**src/rtl/writeback_pkg.sv**
```systemverilog
// -----------------------------------------------------------------------------
// writeback_pkg
// Shared types and constants for the register-file write arbiter.
//   word_t             : 64-bit register data word
//   regwrite_req_t     : one register-file write request {valid, wa, wd}
//   REGWRITE_ARB_DEPTH : default number of result-buffer entries
//   wa_writes()        : true when a destination actually writes (x0 never does)
// -----------------------------------------------------------------------------
package writeback_pkg;

    typedef logic [63:0] word_t;

    typedef struct packed {
        logic       valid;
        logic [4:0] wa;
        word_t      wd;
    } regwrite_req_t;

    localparam int REGWRITE_ARB_DEPTH = 2;

    // Register x0 is hard-wired to zero, so a write to it is a no-op.
    function automatic logic wa_writes(input logic [4:0] wa);
        return (wa != 5'd0);
    endfunction

endpackage

```
**src/rtl/regwrite_fifo.sv**
```systemverilog
// -----------------------------------------------------------------------------
// regwrite_fifo
// Result buffer for the multi-cycle unit: storage, wrap-around pointers and
// write-after-write squashing of buffered entries.
//
// Ports
//   clk, reset       : clock, synchronous active-high reset
//   push_i           : enqueue {push_wa_i, push_wd_i} at the tail (never when full)
//   pop_i            : remove the head entry (granted write or skip of a squashed one)
//   squash_en_i      : a pipeline write to squash_wa_i happens this cycle
//   squash_wa_i      : register written by the pipeline
//   head_valid_o     : head entry exists and has not been squashed
//   head_wa_o/wd_o   : head entry contents
//   head_skip_o      : head entry exists but was squashed; pop it silently
//   full_o           : all entries occupied (squashed ones included)
//   pend_valid_o     : per-entry valid bits (registered)
//   pend_wa_o        : per-entry destinations, entry i at [i*5 +: 5] (registered)
// -----------------------------------------------------------------------------
module regwrite_fifo
    import writeback_pkg::*;
#(
    parameter int DEPTH = REGWRITE_ARB_DEPTH
) (
    input  logic               clk,
    input  logic               reset,
    input  logic               push_i,
    input  logic [4:0]         push_wa_i,
    input  logic [63:0]        push_wd_i,
    input  logic               pop_i,
    input  logic               squash_en_i,
    input  logic [4:0]         squash_wa_i,
    output logic               head_valid_o,
    output logic [4:0]         head_wa_o,
    output logic [63:0]        head_wd_o,
    output logic               head_skip_o,
    output logic               full_o,
    output logic [DEPTH-1:0]   pend_valid_o,
    output logic [DEPTH*5-1:0] pend_wa_o
);

    localparam int PW = $clog2(DEPTH);

    logic [DEPTH-1:0] valid_q, valid_d;
    logic [4:0]       wa_q [DEPTH];
    word_t            wd_q [DEPTH];
    logic [PW-1:0]    wr_ptr_q, wr_ptr_d;
    logic [PW-1:0]    rd_ptr_q, rd_ptr_d;
    logic [PW:0]      count_q, count_d;
    logic [DEPTH-1:0] squash_hit;
    logic             empty;

    genvar gi;
    generate
        for (gi = 0; gi < DEPTH; gi++) begin : g_entry
            assign squash_hit[gi]          = squash_en_i && (wa_q[gi] == squash_wa_i);
            assign pend_wa_o[gi*5 +: 5]    = wa_q[gi];
        end
    endgenerate

    assign empty        = (count_q == '0);
    assign full_o       = (count_q == (PW+1)'(DEPTH));
    assign head_valid_o = !empty && valid_q[rd_ptr_q];
    assign head_skip_o  = !empty && !valid_q[rd_ptr_q];
    assign head_wa_o    = wa_q[rd_ptr_q];
    assign head_wd_o    = wd_q[rd_ptr_q];
    assign pend_valid_o = valid_q;

    always_comb begin
        // Squash first so an entry pushed this same cycle keeps its valid bit
        // even if its destination matches the pipeline write.
        valid_d  = valid_q & ~squash_hit;
        wr_ptr_d = wr_ptr_q;
        rd_ptr_d = rd_ptr_q;
        count_d  = count_q;
        if (pop_i && !empty) begin
            valid_d[rd_ptr_q] = 1'b0;
            rd_ptr_d          = rd_ptr_q + PW'(1);
        end
        if (push_i && !full_o) begin
            valid_d[wr_ptr_q] = 1'b1;
            wr_ptr_d          = wr_ptr_q + PW'(1);
        end
        case ({push_i && !full_o, pop_i && !empty})
            2'b10:   count_d = count_q + (PW+1)'(1);
            2'b01:   count_d = count_q - (PW+1)'(1);
            default: count_d = count_q;
        endcase
    end

    always_ff @(posedge clk) begin
        if (reset) begin
            valid_q  <= '0;
            wr_ptr_q <= '0;
            rd_ptr_q <= '0;
            count_q  <= '0;
            for (int i = 0; i < DEPTH; i++) begin
                wa_q[i] <= 5'd0;
            end
        end else begin
            valid_q  <= valid_d;
            wr_ptr_q <= wr_ptr_d;
            rd_ptr_q <= rd_ptr_d;
            count_q  <= count_d;
            if (push_i && !full_o) begin
                wa_q[wr_ptr_q] <= push_wa_i;
            end
        end
    end

    // Data words need no reset: they are only observed behind a valid bit.
    always_ff @(posedge clk) begin
        if (push_i && !full_o) begin
            wd_q[wr_ptr_q] <= push_wd_i;
        end
    end

endmodule

```
**src/rtl/regwrite_arbiter.sv**
```systemverilog
// -----------------------------------------------------------------------------
// regwrite_arbiter
// Shares the single register-file write port between the pipeline writeback
// stage (zero-latency, normally highest priority) and a multi-cycle unit whose
// results are buffered in regwrite_fifo.
//
// Ports
//   clk, reset            : clock, synchronous active-high reset
//   p_valid/p_wa/p_wd     : pipeline write request
//   m_valid/m_ready       : multi-cycle unit result handshake
//   m_wa/m_wd             : multi-cycle unit result
//   rf_valid/rf_wa/rf_wd  : register-file write port (zeros when idle)
//   stall_pipe            : freeze pipeline writeback (starvation guard)
//   pend_valid/pend_wa    : buffered-result scoreboard view
//
// Build option: define REGWRITE_ARB_STARVE_EN to include the starvation guard.
// Without it stall_pipe is tied low and the pipeline always wins.
// -----------------------------------------------------------------------------
module regwrite_arbiter
    import writeback_pkg::*;
#(
    parameter int STARVE_LIMIT = 8,
    parameter int DEPTH        = REGWRITE_ARB_DEPTH
) (
    input  logic               clk,
    input  logic               reset,
    input  logic               p_valid,
    input  logic [4:0]         p_wa,
    input  logic [63:0]        p_wd,
    input  logic               m_valid,
    output logic               m_ready,
    input  logic [4:0]         m_wa,
    input  logic [63:0]        m_wd,
    output logic               rf_valid,
    output logic [4:0]         rf_wa,
    output logic [63:0]        rf_wd,
    output logic               stall_pipe,
    output logic [DEPTH-1:0]   pend_valid,
    output logic [DEPTH*5-1:0] pend_wa
);

    regwrite_req_t head_req;
    regwrite_req_t rf_req;
    logic          head_skip;
    logic          fifo_full;
    logic          p_grant;
    logic          b_grant;
    logic          push;
    logic          pop;

    assign m_ready = !fifo_full;

    // x0 results are accepted (handshake completes) but never stored.
    assign push = m_valid && m_ready && wa_writes(m_wa);

    assign p_grant = !reset && p_valid && wa_writes(p_wa) && !stall_pipe;
    assign b_grant = !reset && !p_grant && head_req.valid;
    assign pop     = b_grant || head_skip;

    always_comb begin
        rf_req = '0;
        if (p_grant) begin
            rf_req.valid = 1'b1;
            rf_req.wa    = p_wa;
            rf_req.wd    = p_wd;
        end else if (b_grant) begin
            rf_req = head_req;
        end
    end

    assign rf_valid = rf_req.valid;
    assign rf_wa    = rf_req.wa;
    assign rf_wd    = rf_req.wd;

    regwrite_fifo #(
        .DEPTH (DEPTH)
    ) u_fifo (
        .clk          (clk),
        .reset        (reset),
        .push_i       (push),
        .push_wa_i    (m_wa),
        .push_wd_i    (m_wd),
        .pop_i        (pop),
        .squash_en_i  (p_grant),
        .squash_wa_i  (p_wa),
        .head_valid_o (head_req.valid),
        .head_wa_o    (head_req.wa),
        .head_wd_o    (head_req.wd),
        .head_skip_o  (head_skip),
        .full_o       (fifo_full),
        .pend_valid_o (pend_valid),
        .pend_wa_o    (pend_wa)
    );

`ifdef REGWRITE_ARB_STARVE_EN
    localparam int SCW = $clog2(STARVE_LIMIT + 1);

    logic [SCW-1:0] starve_cnt_q, starve_cnt_d;
    logic           starve_q, starve_d;

    // Count cycles in which a live head entry is passed over; once the count
    // reaches the limit the flag stalls the pipeline for one head grant.
    always_comb begin
        starve_cnt_d = starve_cnt_q;
        starve_d     = starve_q;
        if (b_grant || !head_req.valid) begin
            starve_cnt_d = '0;
            starve_d     = 1'b0;
        end else begin
            if (starve_cnt_q != SCW'(STARVE_LIMIT)) begin
                starve_cnt_d = starve_cnt_q + SCW'(1);
            end
            if (starve_cnt_q >= SCW'(STARVE_LIMIT - 1)) begin
                starve_d = 1'b1;
            end
        end
    end

    always_ff @(posedge clk) begin
        if (reset) begin
            starve_cnt_q <= '0;
            starve_q     <= 1'b0;
        end else begin
            starve_cnt_q <= starve_cnt_d;
            starve_q     <= starve_d;
        end
    end

    assign stall_pipe = starve_q;
`else
    assign stall_pipe = 1'b0;
`endif

endmodule

```
**config.mk**
```make
export PLATFORM = ihp-sg13g2
export DESIGN_NAME = regwrite_arbiter
export DESIGN_NICKNAME = d
export VERILOG_FILES = /design/src/rtl/writeback_pkg.sv /design/src/rtl/regwrite_fifo.sv /design/src/rtl/regwrite_arbiter.sv
export SDC_FILE = /design/constraint.sdc
export NUM_CORES = 1
export LEC_CHECK = 0
export BUFFER_PORTS_ARGS = -buffer_cell sg13g2_buf_2
export CAP_MARGIN = 20
export CORE_MARGIN = 25
export CORE_UTILIZATION = 40
export DETAILED_ROUTE_END_ITERATION = 8
export SLEW_MARGIN = 10
export SYNTH_ARGS = -nofsm -noshare
export SYNTH_HDL_FRONTEND = slang
export SYNTH_SLANG_ARGS = --single-unit
```
**constraint.sdc**
```tcl
create_clock -name clk -period 1.4 [get_ports clk]
set_input_delay 0.28 -clock clk [delete_from_list [all_inputs] [get_ports clk]]
set_output_delay 0.28 -clock clk [all_outputs]
set_load 0.02 [all_outputs]
```
-- Word level (Yosys, flattened, before mapping)
Memory sizes are Yosys's and may differ from the RTL's. A register that Yosys moved wholly into a read port is not among the register bits.
Cells that the tools add are included.
- register bits: 6
- bits in latches: 0
- RAM bits: 138
- ROM bits: 0
- output and inout bits: 84
- memories kept: 2
- add/subtract/negate cells: 4
- multiply operators: 0
- divide/modulo/power cells: 0
- $lt $le $gt $ge: 4
- eq/ne operators: 5
- shift-type cells: 0
- mux-type cells: 24
- bitwise gates (word level): 5
- reduce and logical (&&, ||, !) cells: 25
- memory list (name ; depth ; width ; rd ports ; clocked after Yosys merged registers in ; wr ports ; RTL line ; text):
    u_fifo.wd_q ; 2 ; 64 ; 1 ; 1 ; 1 ; regwrite_fifo.sv:45 ; word_t wd_q [DEPTH];
    u_fifo.wa_q ; 2 ; 5 ; 3 ; 1 ; 2 ; regwrite_fifo.sv:44 ; logic [4:0] wa_q [DEPTH];
- operators by type and width (operator ; count):
    $mux W70 ; 2
    $mux W1 ; 16
    $logic_and A1 B1 Y1 ; 14
    $eq A5 B5 Y1 ; 2
    $reduce_bool A5 Y1 ; 2
    $logic_not A1 Y1 ; 5
    $mux W5 ; 1
    $reduce_or A5 Y1 ; 1
    $and A2 B2 Y2 ; 2
    $eq A2 B2 Y1 const B ; 2
    $lt A1 B2 Y1 const B ; 2
    $mux W2 ; 2
    $not A2 Y2 ; 2
    $pmux W2 S2 ; 1
    $add A1 B1 Y1 const B ; 2
    $add A2 B1 Y2 const B ; 1
    $demux W1 S1 ; 2
    $eq A2 B1 Y1 const B ; 1
    $ge A1 B1 Y1 const B ; 2
    $logic_not A2 Y1 ; 1
    $or A2 B2 Y2 ; 1
    $reduce_bool A2 Y1 ; 1
    $sub A2 B1 Y2 const B ; 1
    $logic_or A1 B1 Y1 ; 1

-- Depth between registers and ports, before layout
Gate-level depths: netlist of the first run.
- depth after elaboration: 11
- mapped depth: 8
- mapped depth without buffers: 5

-- By module
Synthesis of the first run repeated with hierarchy kept, for this count alone.
- cell total of the unflattened synthesis: 638
- area total of the unflattened synthesis: 14778.3 µm²
- modules (own cells, without submodules) (module ; times used ; cells an instance ; area an instance (µm²) ; seq. area each (µm²)):
    regwrite_fifo ; 1 ; 454 ; 12296.2 ; 7103.4
    regwrite_arbiter ; 1 ; 184 ; 2482.1 ; 0.0

-- Worst setup path before layout of the first run
No wires, ideal clock.
- path kind: in2out
- start point: input port p_wa[4]
- end point: output port rf_wa[0]
- arrival time: 1138 ps
- required time: 1120 ps
- slack: -18 ps
- cell stages on the path: 7
- cell sequence: nor4_2 a21oi_2 or2_1 buf_4 buf_4 buf_8 o21ai_1
- word-level cells in the longest chain between the ends: 7
- ends and longest elaborated chain (element ; RTL line ; text):
    start, declared ; regwrite_arbiter.sv:28 ; input logic [4:0] p_wa,
    $reduce_bool A5 Y1 (*) ; writeback_pkg.sv:23 ; return (wa != 5'd0);
    $logic_and A1 B1 Y1 (*) ; regwrite_arbiter.sv:56 ; assign p_grant = !reset && p_valid && wa_writes(p_wa) && !stall_pipe;
    $logic_not A1 Y1 ; regwrite_arbiter.sv:57 ; assign b_grant = !reset && !p_grant && head_req.valid;
    $logic_and A1 B1 Y1 (2 in series) ; regwrite_arbiter.sv:57 ;
    $mux W70 ; regwrite_arbiter.sv:66 ; end else if (b_grant) begin
    $mux W70 (*) ; regwrite_arbiter.sv:62 ; if (p_grant) begin
    end, declared ; regwrite_arbiter.sv:35 ; output logic [4:0] rf_wa,
Every way passes the cells marked *; elsewhere a longest branch is shown, timed or not.

-- Worst setup path after layout of the first run
- start point: register u_fifo.rd_ptr_q
- end point: output port rf_wd[33]
- word-level cells in the longest chain between the ends: 6
- ends and longest elaborated chain (element ; RTL line ; text):
    start, declared ; regwrite_fifo.sv:47 ; logic [PW-1:0] rd_ptr_q, rd_ptr_d;
    start signal, assigned ; regwrite_fifo.sv:102 ; rd_ptr_q <= rd_ptr_d;
    $mux W1 (implied by the code) (2 in series) ; regwrite_fifo.sv:62 ; assign head_valid_o = !empty && valid_q[rd_ptr_q];
    $logic_and A1 B1 Y1 ; regwrite_fifo.sv:62 ;
    $logic_and A1 B1 Y1 ; regwrite_arbiter.sv:57 ;
    $mux W70 ; regwrite_arbiter.sv:66 ;
    $mux W70 ; regwrite_arbiter.sv:62 ;
    end, declared ; regwrite_arbiter.sv:36 ; output logic [63:0] rf_wd,
No other way between the ends. The select of a mux whose other input is x is not followed.

==> impl_metrics.toml, run 1 <==
[outcome]
run_status = "finished with violations"
violations = "fanout limit, setup timing"

[global_route]
gr-total-overflow = 0
antenna_found_initial = 0
grt_pass1_vias = 6451
grt_usage_pct = 7.24
grt_max_degree = 17
grt_first_pass_wirelength_mm = 44.4

[cts]
clk_path_buf_depth = 3
cts_hold_buf = 0
htree_levels = 5
cts_root_buf = "buf_8"
cts_made_buffers = 49
cts.sinks = 145
clk_pin_slew_worst_paths_ns = 0.03
clk_latency_ns = 0.37
tritoncts = "built"

[layout]
design_area_um2 = 18800
layout.cells.non_filler = 1179
fillers = 1737
multi_input_area_um2 = 5620
antenna_cells = 0
seqCellArea_um2 = 7110
synthToLayoutAreaGrowth_pct = 40.9
drive_gt1_share_pct = 28.2
final_nets = 1308

[timing]
rsz0062_at_grt = "yes"
setup-violations-final = 69
finalSetupTns_ns = -15.95
report.final.slew_viol_count = 0
drv_fanout = 1
fin_crit_ns = 1.66
setup_slack_ns = -0.259
worst_slew_pin_slew_ns = 0.343
fin_crit_sh_pct = 118
relSlewSlack_pct = 86.3
fin_skew_ns = 0.00743
fmax_ghz = 0.603
holdWs_ns = 0.104
final_hold_viol_count = 0

[logic_synthesis]
synthTopCellsByCount = "dfrbpq_1, mux2_1, nand2_1"
yosysMostFrequentCell = "dfrbpq_1"
post_synth.cell_area_avg_um2 = 19.2
synth_area_leader_cell = "dfrbpq_1"
synth.area.top_cells = "dfrbpq_1, mux2_1, a21oi_1"
synthFlopType = "dfrbpq_1"
synth_seq_cells = 145
yosysWarningCount = 1
synth_top_area_share_pct = 53.3
syn_area_um2 = 13300
syn_inst = 692
ys_types = 28
synth_seq_area_share_pct = 53.3

[job]
maxCapViolations = 0

[drt]
routed_wl_mm = 30.0
vias = 5933
detail-route-antenna-nets = 0
wl_per_cell_um = 25.4
initialDrtViolationCount = 185
viasPerCell = 5.03
drc = 0
dr_wl_metal4_um = 345
wl_metal2_mm = 15.7
routed-wl-metal3_mm = 13.9
drt_pre_antenna_iters = 5

[placement]
placed_cells = 1106
place_area_um2 = 16900
dp_hpwl_mm = 24.3
port_buffers = 224
gp_congestion = 0.572
pre_cts_ws_ns = -0.209

[floorplanning]
die_area_um2 = 54000
start_util_pct = 41.2
io-pin-count = 226
die_w_um = 232
core-area_um2 = 32300
n_tap_cell = 0
num_rows = 47
die_y_um = 232

[power]
p_leak_nw = 986
p_per_area_nw_per_um2 = 715
ir_drop_mv = 22.5

[critical_path]
cp_max_fo = 7
arrival_ns = 1.38
start_kind = "register"
worstSetupPathType = "reg -> out"
cp.required_ns = 1.12
end_kind = "output pin"

[worst_hold_path]
hold_class = "in -> reg"
==> worst max-delay path: stages (launching register included) <==
cell and delay (ns):
dfrbpq_2 0.19, nand2b_1 0.11, nand2_2 0.05, nand2_2 0.06, or2_1 0.16, buf_8 0.13, buf_8 0.08, o21ai_1 0.10
buf_2 0.13
==> through the flow <==
step	util [%]	power [W]
6_report	58.1	0.0134
4_1_cts	58.0	0.0135
3_5_place_dp	52.4	0.00857
2_1_floorplan	-	0.00792
3_3_place_gp	52.3	0.00852
5_1_grt	58.1	0.0139
==> power breakdown <==
part           internal (W)  switching, W  total, W
sequential          0.00657      0.000253   0.00682
clock               0.00342       0.00145   0.00487
combinational      0.000960      0.000764   0.00172
total                0.0109       0.00247    0.0134
==> cells by family after synthesis <==
logic type	count (synthesis)	synth area share [%]
XOR/XNOR	11	1.20
flip-flops	145	53.3
other	2	0.109
AO/OA/AOI/OAI	156	10.8
buffers and inverters	57	4.50
multiplexers	134	18.3
AND/OR/NAND/NOR	187	11.8
==> final cells by class <==
cell class	instances	share of cell area (%)
Sequential cell	145	37.9
Multi-Input combinational cell	488	29.9
Timing Repair Buffer	332	18.0
Clock buffer	49	8.01
Tie cell	146	5.65
Clock inverter	15	0.435
Inverter	4	0.116
==> state kept, by name (all words and copies together) (netlist names), named ones only <==
register / cells
u_fifo.count_q: 2
u_fifo.wr_ptr_q: 1
u_fifo.wd_q: 128
u_fifo.pend_valid_o: 2
u_fifo.rd_ptr_q: 1
u_fifo.wa_q: 10
==> layout by cell type (no fill, tap or decap), types with 3 or more instances in the layout <==
cell / count
inv_1: 19
nand3b_1: 3
xnor2_1: 6
buf_4: 8
o21ai_1: 70
nor2b_1: 74
buf_8: 55
a21oi_1: 81
dfrbpq_1: 141
mux2_1: 134
nand2_1: 83
tiehi: 145
dfrbpq_2: 4
nor2_1: 6
nand3_1: 4
buf_2: 238
xor2_1: 5
buf_1: 61
nand2_2: 3
buf_16: 19
nand2b_1: 5
==> layer usage <==
metal   global-route usage (%)  share of wire (%)
Metal5                       0                  0
Metal4                       0                1.2
Metal3                    12.5                 46
Metal2                    16.9                 52
==> path summary, 6_finish.rpt <==
| kind | slack, ns | from | cells past startpoint | end |
|---|---|---|---|---|
| min | 0.10 | m_wa[3] | 3 | u_fifo.wa_q[1][3]$_SDFFCE_PN0P_ |
| min reg2reg | 0.31 | u_fifo.wd_q[0][57]$_DFFE_PP_ | 1 | u_fifo.wd_q[0][57]$_DFFE_PP_ |
| max | -0.26 | u_fifo.rd_ptr_q$_SDFFE_PP0P_ | 8 | rf_wd[33] |
| max reg2reg | 0.16 | u_fifo.count_q[0]$_SDFFE_PP0P_ | 6 | u_fifo.wa_q[0][0]$_SDFFCE_PN0P_ |
==> repair_timing <==
| item | 4_1_cts | 5_1_grt |
|---|---|---|
| setup buffers | 8 | 2 |
| setup endpoints to repair | 69 | 70 |
| resized for setup | 23 | 5 |
| pin swaps | 32 | 20 |
Note: power is estimated with default switching activity, not from simulation.
==> run 2, diff against run 1 <==
--- a/config.mk
+++ b/config.mk
@@ -10,7 +10,9 @@
 export CORE_MARGIN = 25
 export CORE_UTILIZATION = 40
 export DETAILED_ROUTE_END_ITERATION = 8
+export SETUP_SLACK_MARGIN = 0.4
 export SLEW_MARGIN = 10
 export SYNTH_ARGS = -nofsm -noshare
 export SYNTH_HDL_FRONTEND = slang
 export SYNTH_SLANG_ARGS = --single-unit
+export TNS_END_PERCENT = 30
==> impl_metrics.toml, run 2 (synthesis results as in run 1) <==
[timing]
fin_skew_ns = 0.00330
fin_crit_ns = 1.69
drv_fanout = 1
setup_slack_ns = -0.285
final_hold_viol_count = 0
worst_slew_pin_slew_ns = 0.298
setup-violations-final = 76
rsz0062_at_grt = "yes"
relSlewSlack_pct = 88.1
holdWs_ns = 0.108
fmax_ghz = 0.593
report.final.slew_viol_count = 0
fin_crit_sh_pct = 120

[global_route]
grt_usage_pct = 7.49
antenna_found_initial = 0
grt_first_pass_wirelength_mm = 46.1
gr-total-overflow = 0
grt_pass1_vias = 6597
grt_max_degree = 17

[power]
ir_drop_mv = 6.07
p_leak_nw = 973
p_per_area_nw_per_um2 = 700
p_int_w = 0.0110
pwr-share-seq_pct = 50.3
p_total_w = 0.0136
clkPwrFrac_pct = 36.1
combinationalPowerShare_pct = 13.6
switching_share_pct = 18.6
p_switching_w = 0.00253

[layout]
regMostFlops = "u_fifo.wd_q"
design_area_um2 = 19400
final_nets = 1330
final_cell_mix = "buf_2, tiehi, mux2_1"
largest_reg_flops = 128
synthToLayoutAreaGrowth_pct = 45.6
antenna_cells = 0
reg.largest.list = "u_fifo.wd_q x128, u_fifo.wa_q x10"
drive_gt1_share_pct = 29.6
fillers = 1662
final_common_cell = "buf_2"

[outcome]
violations = "fanout limit, setup timing"
run_status = "finished with violations"

[drt]
vias = 5996
initialDrtViolationCount = 239
drt_pre_antenna_iters = 4
wl_per_cell_um = 25.7
drc = 0
detail-route-antenna-nets = 0
routed_wl_mm = 30.9
viasPerCell = 4.99

[critical_path]
startpoint = "u_fifo.rd_ptr_q$_SDFFE_PP0P_"
start_kind = "register"
cp.required_ns = 1.64
reg2reg_slack_ns = -0.29
arrival_ns = 1.93
r2r-start = "u_fifo.rd_ptr_q$_SDFFE_PP0P_"
end_kind = "register"
worstSetupPathType = "reg -> reg"
cp_max_fo = 5

[cts]
tritoncts = "built"
cts_root_buf = "buf_8"
htree_levels = 5
clk_latency_ns = 0.37
cts.sinks = 145
clk_pin_slew_worst_paths_ns = 0.03
clk_path_buf_depth = 3
cts_made_buffers = 49

[job]
maxCapViolations = 0

[floorplanning]
die_w_um = 232
num_rows = 47
die_area_um2 = 54000
die_y_um = 232
core-area_um2 = 32300
io-pin-count = 226
start_util_pct = 41.2
n_tap_cell = 0

[placement]
pre_cts_ws_ns = -0.161
port_buffers = 224
dp_hpwl_mm = 24.3
place_area_um2 = 17000
gp_congestion = 0.569

[worst_hold_path]
hold_class = "in -> reg"
hp-start = "m_wa[2]"
-- run 2: changes by cell type in the layout (fill, tap and decap cells not counted), moves of 4 or more --
cell	change
dfrbpq_2	+11
buf_2	-12
dfrbpq_1	-11
buf_8	+20
buf_1	+13
buf_16	+4
-- run 2: what timing repair did --
action                     CTS  global route
setup endpoints to repair  224           226
pin swaps                   18            12
setup buffers               30             4
hold buffers                 0             0
resized for setup           54            19
-- run 2: area by class of cell --
cell class / count / area (um2) / area share [%]
Clock inverter: 15 / 81.6 / 0.421
Sequential cell: 145 / 7130 / 36.8
Clock buffer: 49 / 1500 / 7.76
Multi-Input combinational cell: 488 / 5630 / 29.0
Inverter: 4 / 21.8 / 0.112
Tie cell: 146 / 1060 / 5.46
Timing Repair Buffer: 354 / 3970 / 20.5
-- run 2: worst paths after layout --
check / end / cells past startpoint
worst min register to register: u_fifo.wd_q[0][11]$_DFFE_PP_ / 1
worst max-delay path: u_fifo.count_q[0]$_SDFFE_PP0P_ / 16
worst max register to register: u_fifo.count_q[0]$_SDFFE_PP0P_ / 16
worst min-delay path: u_fifo.wa_q[1][2]$_SDFFCE_PN0P_ / 3
-- run 2: metrics by stage --
stage,util [%],TNS (ns),std cells
after floorplan,-,0,836
after global placement,52.5,-7.73,1102
after detailed placement,52.5,-8.93,1103
after CTS,59.3,-17.69,1197
after global routing,60.0,-26.76,1201
final,60.0,-19.18,1201
-- run 2: routing by layer --
| layer | track usage (%) | wire, um | vias up |
|---|---|---|---|
| Metal5 | 0 | 0 | - |
| Metal4 | 0 | 250 | 0 |
| Metal3 | 12.8 | 14300 | 34 |
| Metal2 | 17.6 | 16300 | 2586 |
| Metal1 | - | - | 3376 |
-- run 2: power by group through the flow --
stage,sequential [W],combinational (W),clock (W)
2_1_floorplan,0.00678,0.00114,0
3_3_place_gp,0.00685,0.00171,0
6_report,0.00683,0.00184,0.00490
4_1_cts,0.00684,0.00182,0.00496
5_1_grt,0.00690,0.00201,0.00518
3_5_place_dp,0.00687,0.00173,0
-- run 2: worst max-delay path, cell delays in order, from the launching register on --
cell	delay [ns]
dfrbpq_2	0.20
nand2b_1	0.12
buf_1	0.08
buf_1	0.06
buf_1	0.06
buf_1	0.06
buf_2	0.07
buf_1	0.06
buf_1	0.06
buf_1	0.07
buf_1	0.06
buf_1	0.07
buf_1	0.07
a221oi_1	0.13
buf_2	0.14
mux2_1	0.18
a21oi_2	0.06
==> run 3, diff against run 2 <==
--- a/config.mk
+++ b/config.mk
@@ -8,8 +8,9 @@
 export BUFFER_PORTS_ARGS = -buffer_cell sg13g2_buf_2
 export CAP_MARGIN = 20
 export CORE_MARGIN = 25
-export CORE_UTILIZATION = 40
+export CORE_UTILIZATION = 53
 export DETAILED_ROUTE_END_ITERATION = 8
+export PLACE_DENSITY = 0.82
 export SETUP_SLACK_MARGIN = 0.4
 export SLEW_MARGIN = 10
 export SYNTH_ARGS = -nofsm -noshare
==> impl_metrics.toml, run 3 (synthesis results as in run 1) <==
[layout]
final_common_cell = "buf_2"
fillers = 906
reg.largest.list = "u_fifo.wd_q x128, u_fifo.wa_q x10"
largest_reg_flops = 128
final_cell_mix = "buf_2, tiehi, mux2_1"
synthToLayoutAreaGrowth_pct = 45.0
multi_input_area_um2 = 5640
design_area_um2 = 19300
drive_gt1_share_pct = 30.8
final_nets = 1309
antenna_cells = 0
seqCellArea_um2 = 7130
regMostFlops = "u_fifo.wd_q"

[floorplanning]
die_w_um = 209
io-pin-count = 226
start_util_pct = 54.4
die_area_um2 = 43500
num_rows = 41
core-area_um2 = 24500
n_tap_cell = 0
die_y_um = 209

[power]
p_switching_w = 0.00258
p_per_area_nw_per_um2 = 707
combinationalPowerShare_pct = 13.9
pwr-share-seq_pct = 50.2
ir_drop_mv = 8.30
p_leak_nw = 517
switching_share_pct = 18.9
clkPwrFrac_pct = 35.9
p_int_w = 0.0111

[timing]
rsz0062_at_grt = "yes"
holdWs_ns = 0.0885
relSlewSlack_pct = 88.1
fin_skew_ns = 0.00423
final_hold_viol_count = 0
setup_slack_ns = -0.256
worst_slew_pin_slew_ns = 0.298
setup-violations-final = 69
fmax_ghz = 0.604
fin_crit_sh_pct = 118
report.final.slew_viol_count = 0
fin_crit_ns = 1.66
drv_fanout = 1

[cts]
clk_latency_ns = 0.37
cts_root_buf = "buf_8"
cts_made_buffers = 49
tritoncts = "built"
htree_levels = 5
clk_pin_slew_worst_paths_ns = 0.03
clk_path_buf_depth = 3
cts.sinks = 145

[critical_path]
rr_worst_depth = 7
end_kind = "output pin"
worstSetupPathType = "reg -> out"
r2r-start = "u_fifo.rd_ptr_q$_SDFFE_PP0P_"
reg2reg_slack_ns = 0.27
cp.required_ns = 1.12
start_kind = "register"
cp_max_fo = 8
reg2reg_to = "u_fifo.count_q[0]$_SDFFE_PP0P_"
arrival_ns = 1.38

[worst_hold_path]
hp-start = "reset"
hold_path_end = "u_fifo.pend_valid_o[0]$_SDFF_PP0_"
hold_class = "in -> reg"
hold_depth = 2

[drt]
wl_per_cell_um = 26.8
viasPerCell = 5.19
initialDrtViolationCount = 264
routed_wl_mm = 31.6
vias = 6123
drt_pre_antenna_iters = 4
detail-route-antenna-nets = 0
drc = 0

[global_route]
grt_first_pass_wirelength_mm = 46.0
grt_usage_pct = 9.49
gr-total-overflow = 0
antenna_found_initial = 0
grt_pass1_vias = 6479
grt_max_degree = 17

[placement]
gp_congestion = 0.553
port_buffers = 224
dp_hpwl_mm = 24.1
place_area_um2 = 16900

[job]
maxCapViolations = 0

[outcome]
violations = "fanout limit, setup timing"
run_status = "finished with violations"
[run 3: cell types whose count changed in the layout (fill, tap and decap cells not counted), sizes merged]
cell | previous run | this run
buf | 403 | 382
[run 3: per-stage QoR]
stage	setup slack, ns	instances	power, W	util, %	setup TNS [ns]
floorplan	0.0141	836	0.00792	-	0
global placement	-0.129	1109	0.00849	69.0	-6.97
detailed placement	-0.171	1111	0.00855	69.0	-9.63
CTS	-0.239	1178	0.0137	78.6	-14.20
global route	-0.361	1180	0.0141	78.9	-22.28
finish	-0.256	1180	0.0137	78.9	-14.89
[run 3: power by group through the flow]
| stage | clock, W | combinational [W] | sequential, W |
|---|---|---|---|
| 6_report | 0.00490 | 0.00189 | 0.00685 |
| 5_1_grt | 0.00514 | 0.00205 | 0.00692 |
| 4_1_cts | 0.00495 | 0.00186 | 0.00685 |
| 3_5_place_dp | 0 | 0.00168 | 0.00687 |
| 3_3_place_gp | 0 | 0.00164 | 0.00685 |
| 2_1_floorplan | 0 | 0.00114 | 0.00678 |
[run 3: worst max-delay path, stage by stage (launching register included)]
cell	delay, ns
dfrbpq_2	0.19
nand2b_1	0.12
nand2_2	0.05
nand2_2	0.05
or2_1	0.15
buf_8	0.12
buf_16	0.08
o21ai_1	0.11
buf_2	0.13
[run 3: layer usage]
layer / up-vias / track usage (%) / share of wire [%] / routed length, um
Metal1: 3325 / - / - / -
Metal2: 2685 / 24.1 / 54 / 17200
Metal3: 111 / 14.8 / 43 / 13500
Metal4: 2 / 0.0205 / 2.6 / 819
Metal5: - / 0 / 0.0095 / 3
[run 3: final cells by class]
class | instances | share of cell area [%]
clock buffers | 49 | 7.79
clock inverters | 15 | 0.423
inverters | 4 | 0.113
multi-input cells | 488 | 29.2
flip-flops and latches | 145 | 36.9
tie cells | 146 | 5.49
repair buffers | 333 | 20.0
[run 3: how the worst max path moves through the flow]
| stage | start | end | slack (ns) |
|---|---|---|---|
| final | u_fifo.rd_ptr_q$_SDFFE_PP0P_ | rf_wd[32] | -0.26 |
| after floorplan | p_wa[0] | rf_wa[0] | 0.01 |
| after CTS | u_fifo.rd_ptr_q$_SDFFE_PP0P_ | rf_wd[32] | -0.24 |
| after global routing | u_fifo.pend_valid_o[0]$_SDFF_PP0_ | rf_wd[34] | -0.36 |
| after detailed placement | p_wa[0] | rf_wd[32] | -0.17 |
| after global placement | p_wa[0] | rf_wd[48] | -0.13 |
[run 3: timing repair]
action,4_1_cts,5_1_grt
pin swaps,8,12
endpoints found under the setup margin,213,213
setup buffers,3,2
gates resized for setup,95,10
hold buffers,0,0
endpoints found under the hold margin,0,0
